$ cat config.mk
export PLATFORM = ihp-sg13g2
export DESIGN_NAME = axi4_rr_arbiter
export DESIGN_NICKNAME = d
export VERILOG_FILES = /design/src/rtl/axi4_rr_arbiter.sv
export SDC_FILE = /design/constraint.sdc
export NUM_CORES = 1
export LEC_CHECK = 0
export BUFFER_PORTS_ARGS = -buffer_cell sg13g2_buf_1
export CAP_MARGIN = 20
export CORE_AREA = 35 35 98 101
export CTS_CLUSTER_DIAMETER = 60
export DETAILED_ROUTE_END_ITERATION = 7
export DIE_AREA = 0 0 133 136
export PLACE_DENSITY = 0.68
export SETUP_SLACK_MARGIN = 0.5
export SLEW_MARGIN = 25
export SYNTH_ARGS = -nofsm -noshare
export SYNTH_HDL_FRONTEND = slang
export SYNTH_SLANG_ARGS = --single-unit
$ cat constraint.sdc
create_clock -name clk -period 1.61 [get_ports clk]
set_input_delay 0.0805 -clock clk [delete_from_list [all_inputs] [get_ports clk]]
set_output_delay 0.0805 -clock clk [all_outputs]
set_load 0.02 [all_outputs]
$ cat src/rtl/axi4_rr_arbiter.sv
// Round-robin arbiter granting whole AXI4 transactions on a shared slave port.
// Optional watchdog release is built when AXI4_ARB_TIMEOUT_EN is defined.
module axi4_rr_arbiter #(
  parameter int NUM_MASTERS    = 4,
  parameter int IDX_W          = $clog2(NUM_MASTERS),
  parameter int TIMEOUT_CYCLES = 256
) (
  input  logic                   clk,
  input  logic                   reset,
  input  logic [NUM_MASTERS-1:0] req,
  input  logic [NUM_MASTERS-1:0] req_is_write,
  output logic [NUM_MASTERS-1:0] gnt,
  output logic [IDX_W-1:0]       gnt_idx,
  output logic                   gnt_valid,
  input  logic                   s_awvalid,
  input  logic                   s_awready,
  input  logic                   s_wvalid,
  input  logic                   s_wready,
  input  logic                   s_wlast,
  input  logic                   s_bvalid,
  input  logic                   s_bready,
  input  logic                   s_arvalid,
  input  logic                   s_arready,
  input  logic                   s_rvalid,
  input  logic                   s_rready,
  input  logic                   s_rlast,
  output logic                   timeout_err
);

  if (NUM_MASTERS < 2 || NUM_MASTERS > 16 || TIMEOUT_CYCLES < 2) begin : g_cfg_check
    $error("axi4_rr_arbiter: unsupported NUM_MASTERS or TIMEOUT_CYCLES");
  end

  typedef enum logic [1:0] {IDLE, WR_ADDR_DATA, WR_RESP, RD_DATA} state_t;

  localparam logic [NUM_MASTERS-1:0] ONE = NUM_MASTERS'(1);

  state_t                 state_q, state_d;
  logic [NUM_MASTERS-1:0] gnt_q, gnt_d;
  logic [IDX_W-1:0]       gnt_idx_q, gnt_idx_d;
  logic [IDX_W-1:0]       last_idx_q, last_idx_d;
  logic                   aw_done_q, aw_done_d;
  logic                   w_done_q, w_done_d;
  logic                   ar_done_q, ar_done_d;
  logic                   found;
  logic [IDX_W-1:0]       winner;
  logic                   aw_hs, w_hs, b_hs, ar_hs, rlast_hs;

  // Descending scan so the candidate closest to last_idx+1 is written last and wins.
  function automatic logic [IDX_W:0] pick_next(input logic [NUM_MASTERS-1:0] r,
                                               input logic [IDX_W-1:0]       last);
    logic [IDX_W-1:0]       cand;
    logic [NUM_MASTERS-1:0] sh;
    logic [IDX_W:0]         res;
    res = '0;
    for (int i = NUM_MASTERS; i >= 1; i--) begin
      cand = IDX_W'((int'(last) + i) % NUM_MASTERS);
      sh   = r >> cand;
      if (sh[0]) res = {1'b1, cand};
    end
    return res;
  endfunction

  assign aw_hs    = s_awvalid & s_awready;
  assign w_hs     = s_wvalid & s_wready & s_wlast;
  assign b_hs     = s_bvalid & s_bready;
  assign ar_hs    = s_arvalid & s_arready;
  assign rlast_hs = s_rvalid & s_rready & s_rlast;

  assign {found, winner} = pick_next(req, last_idx_q);

`ifdef AXI4_ARB_TIMEOUT_EN
  localparam int CNT_W = $clog2(TIMEOUT_CYCLES);
  logic [CNT_W-1:0] cnt_q, cnt_d;
  logic             tmo_q, tmo_d;
  logic             phase_hit;

  // Any handshake that advances the current phase counts as progress.
  assign phase_hit = ((state_q == WR_ADDR_DATA) && (aw_hs || w_hs)) ||
                     ((state_q == WR_RESP) && b_hs) ||
                     ((state_q == RD_DATA) && (ar_hs || (rlast_hs && ar_done_q)));
`endif

  always_comb begin
    state_d    = state_q;
    gnt_d      = gnt_q;
    gnt_idx_d  = gnt_idx_q;
    last_idx_d = last_idx_q;
    aw_done_d  = aw_done_q;
    w_done_d   = w_done_q;
    ar_done_d  = ar_done_q;
    case (state_q)
      IDLE: begin
        gnt_d     = '0;
        aw_done_d = 1'b0;
        w_done_d  = 1'b0;
        ar_done_d = 1'b0;
        if (found) begin
          gnt_d      = ONE << winner;
          gnt_idx_d  = winner;
          last_idx_d = winner;
          state_d    = req_is_write[winner] ? WR_ADDR_DATA : RD_DATA;
        end
      end
      WR_ADDR_DATA: begin
        aw_done_d = aw_done_q | aw_hs;
        w_done_d  = w_done_q | w_hs;
        if (aw_done_d && w_done_d) state_d = WR_RESP;
      end
      WR_RESP: begin
        if (b_hs) begin
          state_d = IDLE;
          gnt_d   = '0;
        end
      end
      RD_DATA: begin
        ar_done_d = ar_done_q | ar_hs;
        // R data cannot legally precede the AR handshake, so such a last beat is dropped.
        if (rlast_hs && ar_done_q) begin
          state_d = IDLE;
          gnt_d   = '0;
        end
      end
      default: begin
        state_d = IDLE;
        gnt_d   = '0;
      end
    endcase
`ifdef AXI4_ARB_TIMEOUT_EN
    tmo_d = 1'b0;
    cnt_d = cnt_q + 1'b1;
    if (state_q == IDLE || phase_hit) begin
      cnt_d = '0;
    end else if (cnt_q == CNT_W'(TIMEOUT_CYCLES - 1)) begin
      state_d = IDLE;
      gnt_d   = '0;
      tmo_d   = 1'b1;
      cnt_d   = '0;
    end
`endif
  end

  always_ff @(posedge clk or negedge reset) begin
    if (!reset) begin
      state_q    <= IDLE;
      gnt_q      <= '0;
      gnt_idx_q  <= '0;
      last_idx_q <= IDX_W'(NUM_MASTERS - 1);
      aw_done_q  <= 1'b0;
      w_done_q   <= 1'b0;
      ar_done_q  <= 1'b0;
    end else begin
      state_q    <= state_d;
      gnt_q      <= gnt_d;
      gnt_idx_q  <= gnt_idx_d;
      last_idx_q <= last_idx_d;
      aw_done_q  <= aw_done_d;
      w_done_q   <= w_done_d;
      ar_done_q  <= ar_done_d;
    end
  end

`ifdef AXI4_ARB_TIMEOUT_EN
  always_ff @(posedge clk or negedge reset) begin
    if (!reset) begin
      cnt_q <= '0;
      tmo_q <= 1'b0;
    end else begin
      cnt_q <= cnt_d;
      tmo_q <= tmo_d;
    end
  end

  assign timeout_err = tmo_q;
`else
  assign timeout_err = 1'b0;
`endif

  assign gnt       = gnt_q;
  assign gnt_idx   = gnt_idx_q;
  assign gnt_valid = |gnt_q;

endmodule

==> impl_metrics.json, run 1 <==
{
  "layout.nets": 147,
  "hold_class": "in2reg",
  "vias": 717,
  "fin_skew_ps": 2.76,
  "well_tap_count": 0,
  "power_density_nw_per_um2": 807,
  "grt_antenna_before_repair": 0,
  "synth-seq-cells": 13,
  "detailed_place_hpwl_mm": 2.78,
  "vias_per_cell": 5.78,
  "power_leakage_nw": 138,
  "h-tree-depth": 1,
  "multi_input_area_um2": 621,
  "clock_sinks": 13,
  "start_util_pct": 34.8,
  "clk_latency_ps": 170,
  "synth_area_um2": 1320,
  "setup-tns-final_ps": 0,
  "min_period_ps": 1100,
  "synth_warnings": 1,
  "clk_path_buf_depth": 2,
  "end_kind": "flop",
  "drc": 0,
  "path_class": "reg2reg",
  "synth_top_area_share_pct": 48.2,
  "fillers": 261,
  "fin_area_um2": 1620,
  "rsz0062_at_grt": "yes",
  "grt_pass1_wl_mm": 5.01,
  "final_layout_size_suffix_gt1_share_pct": 8.06,
  "tightest_slew_ps": 228,
  "fmax_ghz": 0.911,
  "ant_nets": 0,
  "path_clk_slew_ps": 80,
  "relSlewSlack_pct": 90.9,
  "drt_pass1_iterations": 4,
  "grt_pass1_vias": 744,
  "place_congestion": 0.541,
  "worst_slack_ps": 513,
  "root_buffer": "buf_2",
  "drtIter0Drc": 16,
  "avgSynthCellArea_um2": 15.2,
  "die-area_um2": 18100,
  "place_area_um2": 1510,
  "dieHeight_um": 136,
  "io_pins": 30,
  "worstSetupStartpointType": "flop",
  "cts_made_buffers": 3,
  "track_usage_pct": 2.56,
  "hold_viol_final": 0,
  "drv_fanout": 0,
  "finalMaxSlewViolations": 0,
  "netlist_instances": 87,
  "crit_arrival_ps": 1150,
  "totalWireLength_mm": 3.35,
  "yosys.area.top_type": "dfrbpq_1",
  "overflow": 0,
  "min_period_over_period_pct": 68.2,
  "cap_violations": 0,
  "rows": 16,
  "synth.net_count": 109,
  "grt_max_degree": 9,
  "cts_tree": "done",
  "ys_top_cells_by_area": "dfrbpq_1, o21ai_1, nand2_1, a21oi_1, mux2_1",
  "worst-endpoint-required_ps": 1660,
  "yosysSeqAreaShare_pct": 48.2,
  "antenna_cells": 0,
  "vdd_drop_max_uv": 4070,
  "wl_per_cell_um": 27.0,
  "pre_cts_ws_ps": 322,
  "setup_violations": 0,
  "syn_to_final_growth_pct": 22.5,
  "core-area_um2": 3800,
  "ff_latch_area_um2": 640,
  "status": "completed",
  "synth_common_cells": "dfrbpq_1, o21ai_1, nand2_1",
  "yosysUniqueCellTypes": 21,
  "synth_flop_cell": "dfrbpq_1",
  "cp_max_fo": 4,
  "portBuffers": 28,
  "die_w_um": 133
}
## path summary, 6_finish.rpt
kind / start / depth (start not counted) / slack [ps] / endpoint
worst max register to register: last_idx_q[0] / 6 / 510 / state_q[1]
worst max-delay path: last_idx_q[0] / 6 / 510 / state_q[1]
worst min register to register: gnt_idx[0] / 2 / 300 / gnt_idx[0]
min in group asynchronous: reset / 1 / 230 / last_idx_q[1]
worst min-delay path: s_wlast / 3 / 110 / w_done_q
max in group asynchronous: reset / 2 / 1120 / gnt[2]
## report_power, final
part           total (mW)  internal (mW)  switching, mW
Combinational       0.499          0.220          0.279
Clock               0.105         0.0394         0.0656
Sequential          0.704          0.633         0.0708
Total                1.31          0.893          0.415
## flip-flops by register name, summed over array words and instances (netlist names)
name / count
ar_done_q: 1
w_done_q: 1
gnt: 4
gnt_idx: 2
last_idx_q: 2
state_q: 2
aw_done_q: 1
## timing repair
| item | CTS | global route |
|---|---|---|
| setup buffers | 2 | 4 |
| endpoints found under the setup margin | 5 | 4 |
| hold buffers | 0 | 0 |
| pin swaps | 1 | 2 |
| resized for setup | 0 | 6 |
## per-stage QoR
step                hold WS, ps  utilization (%)  total power, mW  std cells
floorplan                   178                -             1.02         87
global placement            267             39.7             1.14        114
detailed placement          292             39.7             1.15        114
CTS                         103             41.0             1.26        120
global route                112             42.6             1.40        124
finish                      112             42.6             1.31        124
## per-layer routing
metal	GRT usage, %	vias to the layer above	wire, um
Metal1	-	382	-
Metal2	5.68	319	1600
Metal3	4.67	14	1700
Metal4	0	2	55
Metal5	0	-	5
## layout make-up
| type | count | share of cell area, % |
|---|---|---|
| multi-input cells | 64 | 38.3 |
| flip-flops and latches | 13 | 39.5 |
| clock inverters | 1 | 0.336 |
| tie cells | 1 | 0.448 |
| inverters | 6 | 2.02 |
| repair buffers | 36 | 17.7 |
| clock buffers | 3 | 1.68 |
## critical path, cell delays in order, from the launching register on
cell and delay [ps]:
dfrbpq_2 220, and2_2 100, a221oi_1 180, buf_2 130, mux2_1 160, mux2_1 120
o21ai_1 70
## kinds of logic after synthesis
| logic type | after synthesis | share of synthesized area (%) |
|---|---|---|
| simple gates | 34 | 22.2 |
| compound gates | 27 | 20.2 |
| flops | 13 | 48.2 |
| buf+inv | 9 | 4.80 |
| mux | 3 | 4.12 |
| other cells | 1 | 0.549 |
## layout by cell type (no fill, tap or decap)
master / instances
buf_1: 33
o21ai_1: 13
dfrbpq_1: 11
nand2_1: 8
inv_1: 7
a21oi_1: 7
nor2_1: 6
nor2b_1: 5
and2_1: 4
nand3_1: 4
buf_2: 4
a21o_1: 3
mux2_1: 3
a22oi_1: 3
or4_1: 2
dfrbpq_2: 2
and2_2: 1
or2_1: 1
a221oi_1: 1
nor4_1: 1
nand2b_1: 1
nand2_2: 1
tielo: 1
buf_8: 1
buf_4: 1
(Power assumes the default switching activity.)
==> run 2: changes to the inputs <==
Settings changed: ABC_AREA set to 1, PLACE_DENSITY 0.68 to 0.79.
Clock period 1.61 ns to 0.9 ns, I/O delays scaled along.
==> run 2 against run 1 <==
  * The run now ends with setup timing unresolved
  * Combinational power rose to 5.2 times the previous value
  * Power rose to 3.1 times the previous value
  * Clock skew rose by 4.3 ps
  * Sequential share of layout area fell by 13 points
  * Count of clock-buffer cells in the layout did not move
  * Final area rose by 52%
  * Routed wire length rose by 41%
  * Fmax fell by 16%
  * First-iteration DRC count rose to 3.5 times the previous value
==> impl_metrics.json, run 2 <==
{
  "largest_register_ffs": 4,
  "maxUsedRoutingLayer": "Metal4",
  "hp-start": "s_arvalid",
  "min_period_over_period_pct": 144,
  "detailed_place_hpwl_mm": 3.40,
  "synth.net_count": 144,
  "violations": "setup timing",
  "worst-endpoint-required_ps": 950,
  "avgSynthCellArea_um2": 13.3,
  "cap_violations": 0,
  "worstSetupStartpointType": "flop",
  "status": "complete, but fails checks",
  "synth_top_area_share_pct": 39.4,
  "clk_path_buf_depth": 2,
  "h-tree-depth": 1,
  "netlist_instances": 122,
  "die_w_um": 133,
  "vdd_drop_max_uv": 14000,
  "clk_latency_ps": 180,
  "yosysSeqAreaShare_pct": 39.4,
  "r2r_start": "last_idx_q[0]",
  "final_layout_size_suffix_gt1_share_pct": 39.4,
  "core-area_um2": 3800,
  "drtIter0Drc": 56,
  "relSlewSlack_pct": 93.5,
  "power.total_mw": 4.08,
  "synth_area_um2": 1620,
  "tightest_slew_ps": 164,
  "power_density_nw_per_um2": 1650,
  "ant_nets": 0,
  "syn_to_final_growth_pct": 52.7,
  "crit_start": "last_idx_q[0]",
  "ys_top_cells_by_area": "dfrbpq_1, nand2_2, nand2_1, nor2_1, inv_1",
  "vias": 1069,
  "synth_flop_cell": "dfrbpq_1",
  "route.metal3.wl_mm": 1.60,
  "totalWireLength_mm": 4.75,
  "rows": 16,
  "layout.nets": 216,
  "rsz0062_at_grt": "yes",
  "fin_skew_ps": 7.04,
  "clock_sinks": 13,
  "path_cells": "inv_8 -> nor2_2 -> inv_1 -> nand2b_1 -> nand2b_1 -> nand2_1 -> nor2_1 -> nand2_2 -> nand2_2 -> buf_1 -> nor2_2 -> inv_2 -> o21ai_1",
  "routed-wl-metal4_um": 242,
  "wl_metal2_mm": 2.90,
  "grt_antenna_before_repair": 0,
  "cts_made_buffers": 3,
  "path_clk_slew_ps": 80,
  "hold_viol_final": 0,
  "track_usage_pct": 3.37,
  "portBuffers": 28,
  "yosys.area.top_type": "dfrbpq_1",
  "grt_pass1_vias": 1024,
  "crit_arrival_ps": 1350,
  "grt_pass1_wl_mm": 6.82,
  "layout_commonest_cell": "buf_1",
  "ctsHoldBuffers": 0,
  "hold_class": "in2reg",
  "finalMaxSlewViolations": 0,
  "well_tap_count": 0,
  "path_class": "reg2reg",
  "vias_per_cell": 5.54,
  "start_util_pct": 42.5,
  "min_period_ps": 1300,
  "end_kind": "flop",
  "io_pins": 30,
  "crit_path_top_delay_cell": "dfrbpq_2",
  "root_buffer": "buf_2",
  "yosysUniqueCellTypes": 22,
  "drv_fanout": 0,
  "setup_violations": 10,
  "die-area_um2": 18100,
  "fmax_ghz": 0.770,
  "overflow": 0,
  "synth_warnings": 1,
  "place_congestion": 0.483,
  "max_stage_delay_ps": 290,
  "final_cell_mix": "buf_1, nand2_2, nor2_2, nand2_1, buf_2",
  "synth-seq-cells": 13,
  "wl_per_cell_um": 24.6,
  "antenna_cells": 0,
  "power_leakage_nw": 107,
  "drt_pass1_iterations": 4,
  "cp_max_fo": 8,
  "worst_slack_ps": -400,
  "drc": 0,
  "yosysMostFrequentCell": "nand2_1",
  "cts_tree": "done",
  "grt_max_degree": 9,
  "holdWs_ps": 40.7,
  "dieHeight_um": 136,
  "synth_common_cells": "nand2_1, nor2_1, inv_1"
}
==> run 2: area by class of cell <==
cell class,count,area (um^2)
clock buffers,3,27.2
clock inverters,1,5.44
fillers,179,1330
inverters,16,123
multi-input cells,90,902
flip-flops and latches,13,651
tie cells,1,7.26
repair buffers,69,753
==> run 2: worst max-delay path: cells and delay by family, from the launching register on <==
| family | cells | cell delay, ps |
|---|---|---|
| buffers and inverters | 4 | 250 |
| flip-flops | 1 | 290 |
| AO/OA/AOI/OAI | 1 | 80 |
| AND/OR/NAND/NOR | 8 | 540 |
==> run 2: per-layer routing <==
layer   up-vias  GRT usage [%]
Metal1      537              -
Metal2      489           9.74
Metal3       43           4.40
Metal4        0              0
Metal5        -              0
==> run 2: through the flow <==
step                instances  setup TNS, ps  setup slack [ps]  instance area, um^2  utilization, %
floorplan                 122           -943              -186                 1650               -
global placement          165          -1790              -253                 1930            50.7
detailed placement        165          -2530              -348                 1930            50.7
CTS                       184          -2760              -343                 2290            60.3
global route              193          -4240              -487                 2470            64.9
finish                    193          -3410              -400                 2470            64.9
==> run 2: power by group <==
group | switching [mW] | total, mW | internal [mW]
combinational | 1.37 | 2.58 | 1.21
clock | 0.124 | 0.194 | 0.0706
sequential | 0.162 | 1.30 | 1.14
total | 1.66 | 4.08 | 2.42
==> run 2: what timing repair did <==
action / 4_1_cts / 5_1_grt
pin swaps: 8 / 12
endpoints found under the hold margin: 0 / 0
resized for setup: 35 / 21
endpoints found under the setup margin: 20 / 21
setup buffers: 15 / 9
==> run 2: kinds of logic (layout without fill, tap and decap cells) <==
logic type / after synthesis / in the layout / synth area share [%]
AOI/OAI and AO/OA: 17 / 17 / 9.99
xor gates and xnor gates: 2 / 2 / 1.80
buffers and inverters: 18 / 89 / 9.54
DFF: 13 / 13 / 39.4
other: 1 / 1 / 0.449
and+or+nand+nor: 71 / 71 / 38.8
==> run 2: path summary, 6_finish.rpt <==
path                              to  slack [ps]  cells after the start
setup / recovery              gnt[0]        -400                     13
hold / removal             ar_done_q          40                      3
setup reg to reg              gnt[0]        -400                     13
hold reg to reg             w_done_q         320                      2
max in group asynchronous  aw_done_q         560                      2
min in group asynchronous     gnt[1]         160                      1
==> run 3: changes to the inputs <==
Settings changed: CORE_AREA 35 35 98 101 to not set, CORE_MARGIN set to 35, CORE_UTILIZATION set to 35, DIE_AREA 0 0 133 136 to not set, PLACE_DENSITY 0.79 to 0.7.
==> run 3 against run 2 <==
  * The flow still finishes with violations (setup timing)
  * Clock power up 3%
  * Critical path depth unchanged
  * Sequential share of layout area up 1.5 points
  * Final area down 5.1%
  * Core utilization down 11 points
  * Global-route usage down 0.27 points
  * Register-to-register slack better by 40 ps
  * Worst hold slack worse by 4.8 ps
  * Final cell count down 2.6%
  * Critical endpoint is now state_q[1]
  * Largest power group unchanged
  * Highest routed layer unchanged
==> impl_metrics.json, run 3 (synthesized netlist as in run 2, its figures left out) <==
{
  "grt_pass1_wl_mm": 6.65,
  "core-area_um2": 4350,
  "grt.busiest_layer": "Metal2",
  "path_class": "reg2reg",
  "setup_violations": 10,
  "clk_path_buf_depth": 2,
  "relSlewSlack_pct": 93.6,
  "start_util_pct": 37.2,
  "r2r_start": "last_idx_q[0]",
  "final_layout_size_suffix_gt1_share_pct": 39.9,
  "grt_pass1_vias": 983,
  "io_pins": 30,
  "drt_pass1_iterations": 4,
  "cp_max_fo": 8,
  "worst-endpoint-required_ps": 970,
  "grt_use_metal4_pct": 0,
  "metal2_usage_pct": 8.95,
  "layout_commonest_cell": "buf_1",
  "rsz0062_at_grt": "yes",
  "die_w_um": 138,
  "fin_cells": 188,
  "cts_tree": "done",
  "totalWireLength_mm": 4.55,
  "clock_sinks": 13,
  "root_buffer": "buf_2",
  "cts_made_buffers": 3,
  "cap_violations": 0,
  "dieHeight_um": 138,
  "clk_latency_ps": 180,
  "final_cell_mix": "buf_1, nand2_2, nor2_2",
  "overflow": 0,
  "finalMaxSlewViolations": 0,
  "grt_max_degree": 9,
  "vdd_drop_max_uv": 19600,
  "vias_per_cell": 5.36,
  "critical_path.endpoint": "state_q[1]",
  "place_congestion": 0.488,
  "rows": 17,
  "die-area_um2": 19000,
  "path_clk_slew_ps": 80,
  "largest_register_ffs": 4,
  "crit_start": "last_idx_q[0]",
  "reg2reg_to": "state_q[1]",
  "hold_class": "in2reg",
  "tightest_slew_ps": 160,
  "dpl.cell_count": 166,
  "grt_use_metal3_pct": 3.99,
  "vias": 1008,
  "portBuffers": 28,
  "min_period_ps": 1260,
  "min_period_over_period_pct": 139,
  "power_leakage_nw": 139,
  "violations": "setup timing",
  "drv_fanout": 0,
  "drc": 0,
  "fmax_ghz": 0.797,
  "reg2reg_depth": 13,
  "well_tap_count": 0,
  "place_area_um2": 1930,
  "worstSetupStartpointType": "flop",
  "worst_slack_ps": -355,
  "track_usage_pct": 3.10,
  "h-tree-depth": 1,
  "ant_nets": 0,
  "end_kind": "flop",
  "wl_per_cell_um": 24.2,
  "layout.nets": 211,
  "status": "complete, but fails checks",
  "hold_viol_final": 0,
  "crit_arrival_ps": 1320,
  "drtIter0Drc": 44,
  "r2r_slack_ps": -360,
  "power_density_nw_per_um2": 1680,
  "syn_to_final_growth_pct": 45.0,
  "fin_skew_ps": 5.97,
  "antenna_cells": 0,
  "grt_antenna_before_repair": 0,
  "detailed_place_hpwl_mm": 3.50,
  "fin_area_um2": 2340
}
## run 3: cell types whose count changed in the layout (fill, tap and decap cells not counted), sizes merged
| cell | delta |
|---|---|
| buf | -5 |
## run 3: worst max-delay path, stage by stage, from the launching register on
cell and delay [ps]:
dfrbpq_2 280, xor2_1 190, nand2_1 90, nand2_2 50, nand2_2 70, nand2_2 40, nand2_2 60, nand2_2 70
nor2_2 50, nor2b_2 60, nand2_2 50, nor2_2 50, nor2b_1 40, nor2b_1 40
## run 3: through the flow
step                setup slack (ps)  util, %  TNS [ps]  hold WS, ps  power [mW]
finish                          -355     53.9     -2800         35.9        3.94
global placement                -278     44.5     -1880          228        2.99
floorplan                       -186        -      -943          142        2.57
global route                    -452     53.9     -3610         37.1        4.19
CTS                             -322     52.1     -2580         38.0        3.75
detailed placement              -349     44.5     -2440          233        3.08
## run 3: timing repair
item | in CTS | in global routing
setup endpoints to repair | 20 | 20
pin swaps | 11 | 6
gates resized for setup | 39 | 9
hold buffers | 0 | 0
setup buffers | 12 | 6
## run 3: cell type report
cell class	instances	area (um^2)
Sequential cell	13	653
Fill cell	261	2000
Clock inverter	1	5.44
Inverter	16	118
Tie cell	1	7.26
Clock buffer	3	27.2
Timing Repair Buffer	64	633
Multi-Input combinational cell	90	900
## run 3: per-layer routing
metal	share of wire, %	wire length (um)	up-vias
Metal1	-	-	530
Metal2	63	2860	449
Metal3	33	1520	29
Metal4	3.7	169	0
Metal5	0	0	-
## run 3: report_power, final
| part | total (mW) | switching [mW] | internal (mW) |
|---|---|---|---|
| registers | 1.31 | 0.166 | 1.14 |
| clock network | 0.200 | 0.130 | 0.0708 |
| logic | 2.43 | 1.31 | 1.11 |
| total | 3.94 | 1.61 | 2.33 |
## run 3: how the worst min path moves through the flow
stage / from / endpoint / slack [ps] / depth (start not counted)
after floorplan: reset / ar_done_q / 140 / 0
after global placement: s_arvalid / ar_done_q / 230 / 3
after detailed placement: s_arvalid / ar_done_q / 230 / 3
after CTS: s_arvalid / ar_done_q / 40 / 3
after global routing: s_arvalid / ar_done_q / 40 / 3
final: s_arvalid / ar_done_q / 40 / 3
